**config.mk**
```make
export PLATFORM = ihp-sg13g2
export DESIGN_NAME = pe_dot_mult_sched
export DESIGN_NICKNAME = d
export VERILOG_FILES = /design/src/rtl/pe_dot_mult_sched_pkg.sv /design/src/rtl/pe_dot_mult_sched_chk.sv /design/src/rtl/pe_dot_mult_sched_valid_pipe.sv /design/src/rtl/pe_dot_mult_sched.sv
export SDC_FILE = /design/constraint.sdc
export NUM_CORES = 1
export LEC_CHECK = 0
export ABC_CLOCK_PERIOD_IN_PS = 1900
export BUFFER_PORTS_ARGS = -buffer_cell sg13g2_buf_2
export CORE_ASPECT_RATIO = 0.7
export CORE_MARGIN = 20
export CORE_UTILIZATION = 40
export DETAILED_ROUTE_END_ITERATION = 8
export GPL_TIMING_DRIVEN = 1
export SLEW_MARGIN = 10
export SYNTH_ARGS = -nofsm -noshare
export SYNTH_HDL_FRONTEND = slang
export SYNTH_SLANG_ARGS = --single-unit
```
**constraint.sdc**
```tcl
create_clock -name clock -period 1.9 [get_ports clock]
set_input_delay 0.38 -clock clock [delete_from_list [all_inputs] [get_ports clock]]
set_output_delay 0.38 -clock clock [all_outputs]
set_load 0.05 [all_outputs]
```
**src/rtl/pe_dot_mult_sched_pkg.sv**
```systemverilog
// Shared types and helpers for the dot-multiplier issue sequencer.
package pe_dot_mult_sched_pkg;

  typedef struct packed {
    logic [7:0] DOT_LATENCY_DSP_MULT;
  } pe_cfg_t;

  localparam pe_cfg_t PE_CFG_DEFAULT = '{DOT_LATENCY_DSP_MULT: 8'd3};

  typedef enum logic [1:0] {
    SCHED_IDLE  = 2'd0,
    SCHED_RUN   = 2'd1,
    SCHED_DRAIN = 2'd2,
    SCHED_DONE  = 2'd3
  } pe_sched_state_t;

  typedef struct packed {
    logic valid;
    logic first;
    logic last;
  } pe_sched_tag_t;

  // Credit counter update: take and give together cancel; give saturates at max_crd.
  function automatic int credit_next(input int cur, input logic take, input logic give,
                                     input int max_crd);
    int nxt;
    nxt = cur;
    if (take && !give) begin
      nxt = cur - 32'sd1;
    end else if (give && !take && (cur < max_crd)) begin
      nxt = cur + 32'sd1;
    end else begin
      nxt = cur;
    end
    return nxt;
  endfunction

endpackage

```
**src/rtl/pe_dot_mult_sched_chk.sv**
```systemverilog
// Protocol checks on the credit interface of the issue sequencer.
module pe_dot_mult_sched_chk #(
  parameter int CREDITS = 8,
  parameter int CRD_W   = 4
) (
  input logic             clock,
  input logic             reset,
  input logic             issue,
  input logic             credit_return,
  input logic [CRD_W-1:0] credits
);

  a_return_at_full: assert property (@(posedge clock) disable iff (reset)
    !(credit_return && (credits == CRD_W'(CREDITS))));

  a_issue_needs_credit: assert property (@(posedge clock) disable iff (reset)
    !(issue && (credits == '0)));

endmodule

```
**src/rtl/pe_dot_mult_sched_valid_pipe.sv**
```systemverilog
// Tag delay line: valid bits clear on reset; occupied reports any in-flight valid.
module pe_valid_pipe #(
  parameter int WIDTH = 2,
  parameter int DELAY = 3
) (
  input  logic             clock,
  input  logic             reset,
  input  logic             in_valid,
  input  logic [WIDTH-1:0] in_data,
  output logic             out_valid,
  output logic [WIDTH-1:0] out_data,
  output logic             occupied
);

  logic [DELAY-1:0] vld_r;
  logic [WIDTH-1:0] dat_r [DELAY];

  // Shift valid and tag data one stage per cycle.
  always_ff @(posedge clock) begin
    if (reset) begin
      vld_r <= '0;
      for (int i = 0; i < DELAY; i++) begin
        dat_r[i] <= '0;
      end
    end else begin
      vld_r[0] <= in_valid;
      dat_r[0] <= in_data;
      for (int i = 1; i < DELAY; i++) begin
        vld_r[i] <= vld_r[i-1];
        dat_r[i] <= dat_r[i-1];
      end
    end
  end

  assign out_valid = vld_r[DELAY-1];
  assign out_data  = dat_r[DELAY-1];
  assign occupied  = |vld_r;

endmodule

```
**src/rtl/pe_dot_mult_sched.sv**
```systemverilog
// Issue sequencer for the packed dot multiplier: pulls operand chunks under
// downstream credit control and tags each product with valid/first/last.
module pe_dot_mult_sched
  import pe_dot_mult_sched_pkg::*;
#(
  parameter pe_cfg_t cfg        = PE_CFG_DEFAULT,
  parameter int      MAX_CHUNKS = 256,
  parameter int      CREDITS    = 8,
  parameter bit      CHECK_EN   = 1'b1,
  localparam int     CNT_W      = $clog2(MAX_CHUNKS + 1),
  localparam int     CRD_W      = $clog2(CREDITS + 1)
) (
  input  logic             clock,
  input  logic             reset,
  input  logic             i_cmd_valid,
  output logic             o_cmd_ready,
  input  logic [CNT_W-1:0] i_cmd_num_chunks,
  input  logic             i_operand_valid,
  output logic             o_operand_ready,
  output logic             o_out_valid,
  output logic             o_out_first,
  output logic             o_out_last,
  input  logic             i_credit_return,
  output logic             o_busy,
  output logic             o_done
);

  localparam int LAT = int'(cfg.DOT_LATENCY_DSP_MULT);

  pe_sched_state_t  state_r, state_s;
  logic [CNT_W-1:0] remaining_r, remaining_s;
  logic             first_pend_r, first_pend_s;
  logic [CRD_W-1:0] credits_r, credits_s;
  logic             issue_s;
  logic             pipe_occ_s;
  logic [1:0]       pipe_data_s;
  pe_sched_tag_t    tag_s;

  // Issue qualifier; reset gating keeps operands from being consumed by an aborted job.
  always_comb begin
    issue_s = 1'b0;
    if ((state_r == SCHED_RUN) && i_operand_valid && (credits_r != '0) && !reset) begin
      issue_s = 1'b1;
    end else begin
      issue_s = 1'b0;
    end
  end

  // Next-state, job bookkeeping and issue tagging.
  always_comb begin
    state_s      = state_r;
    remaining_s  = remaining_r;
    first_pend_s = first_pend_r;
    tag_s        = '0;
    case (state_r)
      SCHED_IDLE: begin
        if (i_cmd_valid) begin
          if (i_cmd_num_chunks == '0) begin
            state_s = SCHED_DONE;
          end else if (i_cmd_num_chunks > CNT_W'(MAX_CHUNKS)) begin
            state_s      = SCHED_RUN;
            remaining_s  = CNT_W'(MAX_CHUNKS);
            first_pend_s = 1'b1;
          end else begin
            state_s      = SCHED_RUN;
            remaining_s  = i_cmd_num_chunks;
            first_pend_s = 1'b1;
          end
        end else begin
          state_s = SCHED_IDLE;
        end
      end
      SCHED_RUN: begin
        if (issue_s) begin
          tag_s.valid  = 1'b1;
          tag_s.first  = first_pend_r;
          tag_s.last   = (remaining_r == CNT_W'(1));
          remaining_s  = remaining_r - CNT_W'(1);
          first_pend_s = 1'b0;
          if (remaining_r == CNT_W'(1)) begin
            state_s = SCHED_DRAIN;
          end else begin
            state_s = SCHED_RUN;
          end
        end else begin
          state_s = SCHED_RUN;
        end
      end
      SCHED_DRAIN: begin
        if (!pipe_occ_s) begin
          state_s = SCHED_DONE;
        end else begin
          state_s = SCHED_DRAIN;
        end
      end
      SCHED_DONE: begin
        state_s = SCHED_IDLE;
      end
      default: begin
        state_s = SCHED_IDLE;
      end
    endcase
  end

  // Credits persist across jobs and are only restored by reset.
  always_comb begin
    credits_s = CRD_W'(credit_next(int'(credits_r), issue_s, i_credit_return, CREDITS));
  end

  // State, job counters and credit register.
  always_ff @(posedge clock) begin
    if (reset) begin
      state_r      <= SCHED_IDLE;
      remaining_r  <= '0;
      first_pend_r <= 1'b0;
      credits_r    <= CRD_W'(CREDITS);
    end else begin
      state_r      <= state_s;
      remaining_r  <= remaining_s;
      first_pend_r <= first_pend_s;
      credits_r    <= credits_s;
    end
  end

  pe_valid_pipe #(
    .WIDTH(2),
    .DELAY(LAT)
  ) u_tag_pipe (
    .clock    (clock),
    .reset    (reset),
    .in_valid (tag_s.valid),
    .in_data  ({tag_s.first, tag_s.last}),
    .out_valid(o_out_valid),
    .out_data (pipe_data_s),
    .occupied (pipe_occ_s)
  );

  generate
    if (CHECK_EN) begin : g_chk
      pe_dot_mult_sched_chk #(
        .CREDITS(CREDITS),
        .CRD_W  (CRD_W)
      ) u_chk (
        .clock        (clock),
        .reset        (reset),
        .issue        (issue_s),
        .credit_return(i_credit_return),
        .credits      (credits_r)
      );
    end
  endgenerate

  assign o_out_first     = pipe_data_s[1];
  assign o_out_last      = pipe_data_s[0];
  assign o_operand_ready = issue_s;
  assign o_cmd_ready     = (state_r == SCHED_IDLE);
  assign o_busy          = (state_r != SCHED_IDLE);
  assign o_done          = (state_r == SCHED_DONE);

endmodule
```
==> impl_metrics.toml, run 1 <==
[min_path]
hold_end = "u_tag_pipe.dat_r[0][2]"
hold_class = "reg2reg"
holdCritStartpoint = "u_tag_pipe.dat_r[0][0]"
hold_depth = 1

[grt]
grt_pass1_wl_um = 7120
grtUsageTotal = 0.0453
grt_max_degree = 9
antenna_found_initial = 0
grt_use_metal3 = 0.0688
grt_use_metal2 = 0.118
use_metal4 = 0.00101
gr-max-usage-layer = "Metal2"
gr-total-overflow = 0
grt_pass1_vias = 1213

[yosys]
syn_area_per_cell_um2 = 16.0
ys_seq_elements = 25
yosys-top-cells-area = "dfrbpq_1 (48%), nor2_1 (6.8%), a21oi_1 (4.6%)"
netlist_instances = 160
synth_top_cell_by_area = "dfrbpq_1"
yosysSeqAreaShare = 0.478
ys_types = 32
synth_area_mm2 = 0.00256
yosys.area.top_type_share = 0.478
ys_warn_count = 2

[sta]
fin_crit_sh = 0.768
setup_tns_ps = 0
drv_slew = 0
hold_slack_ps = 261
finalHoldViolCount = 0
skew_ps = 2.30
fmax_mhz = 685
drv_fanout = 0
worst_slew_pin_slew_ps = 422
grt_setup_unrepaired = "false"
fin_crit_ps = 1460
relSlewSlack = 0.832
setup_viol = 0

[cells_and_area]
n_antenna_cell = 0
drive_gt1_frac = 0.159
final_util = 0.482
final_nets = 227
fillers = 391
multiInputGateArea_mm2 = 0.00116
register_area_mm2 = 0.00122
area_growth_pct = 15.4

[routing]
ant_nets = 0
viasPerCell = 5.53
routed-wl-metal3_um = 1870
num_vias = 1184
remaining_drc_errors = 0
drt_iter0_markers = 69
wl_metal4_um = 87
drt-total-wl_um = 4430
metal2_length_um = 2470
dr.pass1.iters = 4
wl_per_cell_um = 20.7

[outcome]
outcome = "complete, no violations"

[critical_path]
end_kind = "flop"
r2r_cells = 5
rr_startpoint = "credits_r[1]"
crit_path_start_kind = "input pin"
cp_max_fo = 8
rrSetupSlack_ps = 500
worst_r2r_endpoint = "remaining_r[5]"
cp.required_ps = 1970
critical_path_class = "in2reg"
cp.arrival_ps = 1530

[clock_network]
ctsHoldBuffers = 0
h-tree-depth = 2
cts_resized = 0
postCtsSetupRepairBufs = 0
cts.path.max_buffers = 2
clk_pin_slew_ps = 50
cts_tree = "done"
clk_latency_ps = 200
cts_buffers = 5
cts.sink_count = 25
root_buffer = "buf_4"

[place]
dp_hpwl_um = 3550
place_congestion = 0.478
port_buffers = 20

[power]
peakVddDrop_v = 0.00346
cellLeakagePower_uw = 0.205
finalPower_uw = 1180
p_per_area_mw_per_mm2 = 398

[floorplanning]
start_util = 0.418
die_h_um = 107
fp.dieW_um = 136
core_area_mm2 = 0.00614
ios = 21
n_tap_cell = 0
row_count = 17
die_area_mm2 = 0.0145

[run]
cap_violations = 0
## where the power goes
| group | total [µW] | switching, µW | internal, µW |
|---|---|---|---|
| clock | 217 | 115 | 102 |
| combinational | 183 | 105 | 78.8 |
| sequential | 777 | 22.1 | 755 |
## cell type report
type / count / area share
tie cells: 25 / 0.0613
repair buffers: 28 / 0.0810
inverters: 12 / 0.0227
clock buffers: 5 / 0.0245
multi-input cells: 116 / 0.391
clock inverters: 3 / 0.00552
flip-flops and latches: 25 / 0.414
## critical path, cell delays in order
cell and delay [ps]:
buf_2 70, nor4_2 190, nand2_1 90, a221oi_1 370, buf_1 240, o21ai_1 110
a21oi_1 80
## cells by family after synthesis
group	after synthesis	synth area share
buf+inv	18	0.0687
mux	4	0.0297
compound gates	32	0.124
flops	25	0.478
other cells	1	0.00283
simple gates	78	0.286
xor+xnor	2	0.0113
## synthesized netlist by cell type (all sizes together)
cell and count:
nand2 2, or2 3, or4 2, and2 8, inv 12, nand4 3
a21o 3, a22oi 3, nor4 5, a21oi 13, mux2 4, nor2 24
dfrbpq 25, nand3b 4, nor2b 9, xnor2 2, nand2b 6, a221oi 2
nand3 5, or3 1, tiehi 1, buf 6, nor3 6, o21ai 11
## how the worst max path moves through the flow
stage                              startpoint             end  slack (ps)
final                     i_cmd_num_chunks[6]  remaining_r[5]         440
after global routing      i_cmd_num_chunks[8]  remaining_r[5]         300
after CTS                 i_cmd_num_chunks[6]  remaining_r[4]         450
after detailed placement  i_cmd_num_chunks[6]  remaining_r[4]         250
after global placement    i_cmd_num_chunks[6]  remaining_r[4]         330
after floorplan               i_operand_valid    credits_r[1]         570
## through the flow
stage	setup WS, ps	instances	cell area [µm²]
2_1_floorplan	568	184	2740
3_3_place_gp	334	206	2870
3_5_place_dp	250	206	2870
4_1_cts	454	214	2960
5_1_grt	303	214	2960
6_report	441	214	2960
## cell usage in the layout (no fill, tap or decap), types with 4 or more instances in the layout
cell,netlist,layout
dfrbpq_1,25,25
tiehi,1,25
nor2_1,24,24
buf_2,1,20
inv_1,11,14
a21oi_1,13,13
o21ai_1,11,11
and2_1,8,8
buf_1,0,8
nor2b_1,7,7
nand2b_1,6,6
nand3_1,5,5
nor3_1,5,5
buf_4,2,5
nor4_1,4,4
nand3b_1,4,4
## routing by layer
layer,vias to the layer above,part of all wire
Metal5,-,0
Metal4,0,0.020
Metal3,18,0.42
Metal2,517,0.56
Metal1,649,-
## sequential cells by signal, indices dropped and copies added (netlist names)
name / flops
u_tag_pipe.dat_r: 6
u_tag_pipe.vld_r: 3
first_pend_r: 1
state_r: 2
remaining_r: 9
credits_r: 4
Note: power is estimated with default switching activity, not from simulation.
==> run 2, diff against run 1 <==
Settings changed: ABC_CLOCK_PERIOD_IN_PS 1900 to 1500.
Clock period 1.9 ns to 1.5 ns, I/O delays scaled along.
==> run 2 against run 1 <==
  * Non-clock buffer count unchanged
  * Highest routed layer unchanged
  * Largest cell class unchanged
  * Critical path depth decreased by 3
  * Die area is the same
  * Sequential share of layout area is the same
  * Cell area is the same
  * Combinational power rose by 26%
  * Final cell count is the same
  * Utilization is the same
  * Routed wire length is 0.68% lower
  * Worst hold slack improved by 0.52 ps
  * First-iteration DRC count increased by 1.4%
  * Count of clock-buffer cells in the layout unchanged
==> impl_metrics.toml, run 2 (same netlist as run 1, synthesis figures left out) <==
[grt]
grt_pass1_wl_um = 7390
grt_pass1_vias = 1229
use_metal4 = 0
grt_use_metal3 = 0.0686
grt_use_metal2 = 0.121
gr-max-usage-layer = "Metal2"
gr-total-overflow = 0
grt_max_degree = 9
antenna_found_initial = 0
grtUsageTotal = 0.0457

[floorplanning]
ios = 21
start_util = 0.418
n_tap_cell = 0
fp.dieW_um = 136
core_area_mm2 = 0.00614
row_count = 17
die_h_um = 107
die_area_mm2 = 0.0145

[routing]
wl_per_cell_um = 20.5
num_vias = 1190
remaining_drc_errors = 0
ant_nets = 0
drt_iter0_markers = 70
dr.pass1.iters = 4
drt-total-wl_um = 4400
viasPerCell = 5.56

[power]
p_sw_frac = 0.204
p_switching_uw = 304
p_per_area_mw_per_mm2 = 503
power_frac_seq = 0.662
peakVddDrop_v = 0.00410
cellLeakagePower_uw = 0.209
p_int_uw = 1190
power_frac_comb = 0.154
p_clk_frac = 0.184

[min_path]
holdCritStartpoint = "u_tag_pipe.dat_r[0][3]"
hold_end = "u_tag_pipe.dat_r[0][5]"
hold_class = "reg2reg"
hold_depth = 1

[critical_path]
rr_startpoint = "credits_r[1]"
cp_num_buf_inv = 2
end_kind = "primary output"
path_delay_family = "simple AND/OR/NAND/NOR gates"
cp.required_ps = 1200
path_cells = "nor2b_2 -> nand3_1 -> inv_2 -> buf_2"
critPathMaxStageDelay_ps = 230
crit_path_start_kind = "flop"
critPathSlowestCell = "dfrbpq_1"
rrSetupSlack_ps = 220
worst_r2r_endpoint = "remaining_r[6]"
cp.arrival_ps = 1020
critical_path_class = "reg2out"
r2r_cells = 5
cp_max_fo = 5

[cells_and_area]
fin_area_mm2 = 0.00296
multiInputGateArea_mm2 = 0.00116
drive_gt1_frac = 0.159
largest_reg_flops = 9
fillers = 375
final_cell_mix = "dfrbpq_1 (25), tiehi (25), nor2_1 (24), buf_2 (20), inv_1 (14)"
register_area_mm2 = 0.00122
n_antenna_cell = 0
largest_register = "remaining_r"
area_growth_pct = 15.4
final_nets = 227
top_regs = "remaining_r x9, u_tag_pipe.dat_r x6, credits_r x4"

[clock_network]
cts_tree = "done"
clk_latency_ps = 190
h-tree-depth = 2
cts_resized = 0
clk_pin_slew_ps = 50
cts_buffers = 5
cts.path.max_buffers = 2
postCtsSetupRepairBufs = 0
root_buffer = "buf_4"
cts.sink_count = 25
ctsHoldBuffers = 0

[run]
cap_violations = 0

[outcome]
outcome = "complete, no violations"

[sta]
finalHoldViolCount = 0
setup_viol = 0
fin_crit_sh = 0.883
skew_ps = 4.65
fin_crit_ps = 1320
setup_tns_ps = 0
drv_fanout = 0
grt_setup_unrepaired = "false"
worst_slew_pin_slew_ps = 288
drv_slew = 0
relSlewSlack = 0.885
fmax_mhz = 755

[place]
place_congestion = 0.476
dp_hpwl_um = 3540
port_buffers = 20
dpl_cell_area_mm2 = 0.00287
==> run 2: cell counts in the layout (fill, tap and decap cells not counted) <==
No cell type changed its count.
==> run 2: area by class of cell <==
type                    instances  area share
tie cells                      25      0.0613
inverters                      12      0.0227
flip-flops and latches         25       0.414
multi-input cells             116       0.391
clock inverters                 3     0.00552
repair buffers                 28      0.0810
clock buffers                   5      0.0245
==> run 2: worst max path at each step <==
stage / start / slack [ps] / cells after the start / to
floorplan: i_operand_valid / 250 / 6 / credits_r[1]
global placement: i_cmd_num_chunks[6] / 110 / 7 / remaining_r[1]
detailed placement: i_cmd_num_chunks[6] / 60 / 7 / remaining_r[6]
CTS: state_r[0] / 160 / 4 / o_operand_ready
global route: credits_r[1] / 80 / 5 / remaining_r[5]
finish: state_r[0] / 180 / 4 / o_operand_ready
==> run 2: power groups by stage <==
stage,clock (µW),combinational (µW),sequential (µW)
after floorplan,0,187,989
after global placement,0,222,995
after detailed placement,0,227,998
after CTS,285,229,985
after global routing,307,259,989
final,274,230,986
==> run 2: routing by layer <==
metal / part of all wire / wire length (µm) / vias up
Metal4: 0.017 / 73 / 0
Metal3: 0.43 / 1870 / 19
Metal5: 0 / 0 / -
Metal1: - / - / 650
Metal2: 0.56 / 2450 / 521
==> run 2: worst register-to-register path: cells and delay by family, from the launching register on <==
family          cells  stage delay, ps
buf+inv             1             220
compound gates      3             480
flops               1             210
simple gates        1             250
==> run 2: per-stage QoR <==
stage | setup WS (ps) | power (µW) | util | hold slack (ps) | std cells
CTS | 162 | 1500 | 0.482 | 264 | 214
finish | 176 | 1490 | 0.482 | 262 | 214
global placement | 107 | 1220 | 0.467 | 249 | 206
detailed placement | 59.8 | 1230 | 0.467 | 252 | 206
global route | 79.9 | 1560 | 0.482 | 266 | 214
floorplan | 248 | 1180 | - | 245 | 184
==> run 3, diff against run 2 <==
Settings changed: ABC_CLOCK_PERIOD_IN_PS 1500 to 1460.
Clock period 1.5 ns to 1.46 ns, I/O delays scaled along.
==> run 3 against run 2 <==
  * Combinational power is 3% higher
  * Cell area is 0.31% higher
  * Largest power group unchanged
  * Sequential share of layout area down 0.13 points
  * Critical path type unchanged
  * Worst hold slack better by 0.71 ps
  * Die area is the same
  * Sequential cell count did not move
  * Count of clock-buffer cells in the layout unchanged
  * Via count down 0.76%
  * Power grew 2.6%
  * First-iteration DRC count decreased by 59%
  * Register-to-register slack better by 20 ps
  * Sequential power about the same
==> impl_metrics.toml, run 3 (same netlist as run 1, synthesis figures left out) <==
[clock_network]
cts.path.max_buffers = 2
ctsHoldBuffers = 0
clk_latency_ps = 190
cts.sink_count = 25
cts_resized = 0
h-tree-depth = 2
postCtsSetupRepairBufs = 0
clk_pin_slew_ps = 40
cts_buffers = 5
root_buffer = "buf_4"
cts_tree = "done"

[critical_path]
path_cells = "nor2b_2 -> nand3_1 -> inv_2 -> buf_2"
path_delay_family = "simple AND/OR/NAND/NOR gates"
cp_num_buf_inv = 2
cp_max_fo = 5
critPathMaxStageDelay_ps = 220
cp.arrival_ps = 1000
critPathSlowestCell = "dfrbpq_1"
crit_path_start_kind = "flop"
end_kind = "primary output"
cp.required_ps = 1170
critical_path_class = "reg2out"

[cells_and_area]
final_cell_mix = "dfrbpq_1 (25), tiehi (25), nor2_1 (24), buf_2 (21), inv_1 (14)"
top_regs = "remaining_r x9, u_tag_pipe.dat_r x6, credits_r x4"
final_nets = 228
largest_register = "remaining_r"
drive_gt1_frac = 0.163
fillers = 379
largest_reg_flops = 9
n_antenna_cell = 0
area_growth_pct = 15.7
stdcell_count = 215

[routing]
ant_nets = 0
dr.pass1.iters = 4
num_vias = 1181
viasPerCell = 5.49
drt-total-wl_um = 4350
remaining_drc_errors = 0
drt_iter0_markers = 29
wl_metal4_um = 59
wl_per_cell_um = 20.2
routed-wl-metal3_um = 1840
metal2_length_um = 2450

[power]
p_per_area_mw_per_mm2 = 515
peakVddDrop_v = 0.00279
cellLeakagePower_uw = 0.206

[floorplanning]
die_h_um = 107
ios = 21
fp.dieW_um = 136
core_area_mm2 = 0.00614
row_count = 17
n_tap_cell = 0
die_area_mm2 = 0.0145
start_util = 0.418

[sta]
relSlewSlack = 0.897
drv_fanout = 0
fmax_mhz = 774
skew_ps = 6.92
fin_crit_ps = 1290
fin_crit_sh = 0.885
drv_slew = 0
grt_setup_unrepaired = "false"
setup_viol = 0
setup_tns_ps = 0
worst_slew_pin_slew_ps = 258
finalHoldViolCount = 0
hold_slack_ps = 262

[grt]
grtUsageTotal = 0.0437
gr-total-overflow = 0
antenna_found_initial = 0
grt_max_degree = 9
grt_pass1_vias = 1202
grt_pass1_wl_um = 7060

[outcome]
outcome = "complete, no violations"

[place]
place_congestion = 0.476
dp_hpwl_um = 3500
port_buffers = 20
post-place-cells = 207

[run]
cap_violations = 0

[min_path]
hold_class = "reg2reg"
## run 3: cell count changes in the layout (fill, tap and decap cells not counted), sizes merged
cell  delta
buf      +1
## run 3: power by group
group          total, µW  switching [µW]  internal, µW
registers           1010            29.0           983
clock network        278             145           133
logic                238             134           104
total               1530             308          1220
## run 3: worst paths after layout
path                          start                endpoint  slack [ps]  cells past startpoint
max                      state_r[0]         o_operand_ready         170                      4
min          u_tag_pipe.dat_r[0][0]  u_tag_pipe.dat_r[0][2]         260                      1
max reg2reg            credits_r[1]          remaining_r[0]         240                      6
min reg2reg  u_tag_pipe.dat_r[0][0]  u_tag_pipe.dat_r[0][2]         260                      1
## run 3: layout make-up
cell class	count	area (µm²)	share of cell area
Sequential cell	25	1220	0.413
Multi-Input combinational cell	116	1160	0.390
Timing Repair Buffer	29	249	0.0838
Tie cell	25	181	0.0612
Clock buffer	5	72.6	0.0245
Inverter	12	67.1	0.0226
Clock inverter	3	16.3	0.00550
## run 3: stage by stage
stage	power (µW)	cell area, µm²	setup WS [ps]	util
after floorplan	1210	2740	216	-
after global placement	1250	2880	126	0.469
after detailed placement	1260	2880	62.3	0.469
after CTS	1540	2970	141	0.483
after global routing	1590	2970	74.3	0.483
final	1530	2970	167	0.483
## run 3: layer usage
layer	up-vias	part of all wire	track usage
Metal1	653	-	-
Metal2	510	0.56	0.116
Metal3	18	0.42	0.0659
Metal4	0	0.014	0
Metal5	-	0	0
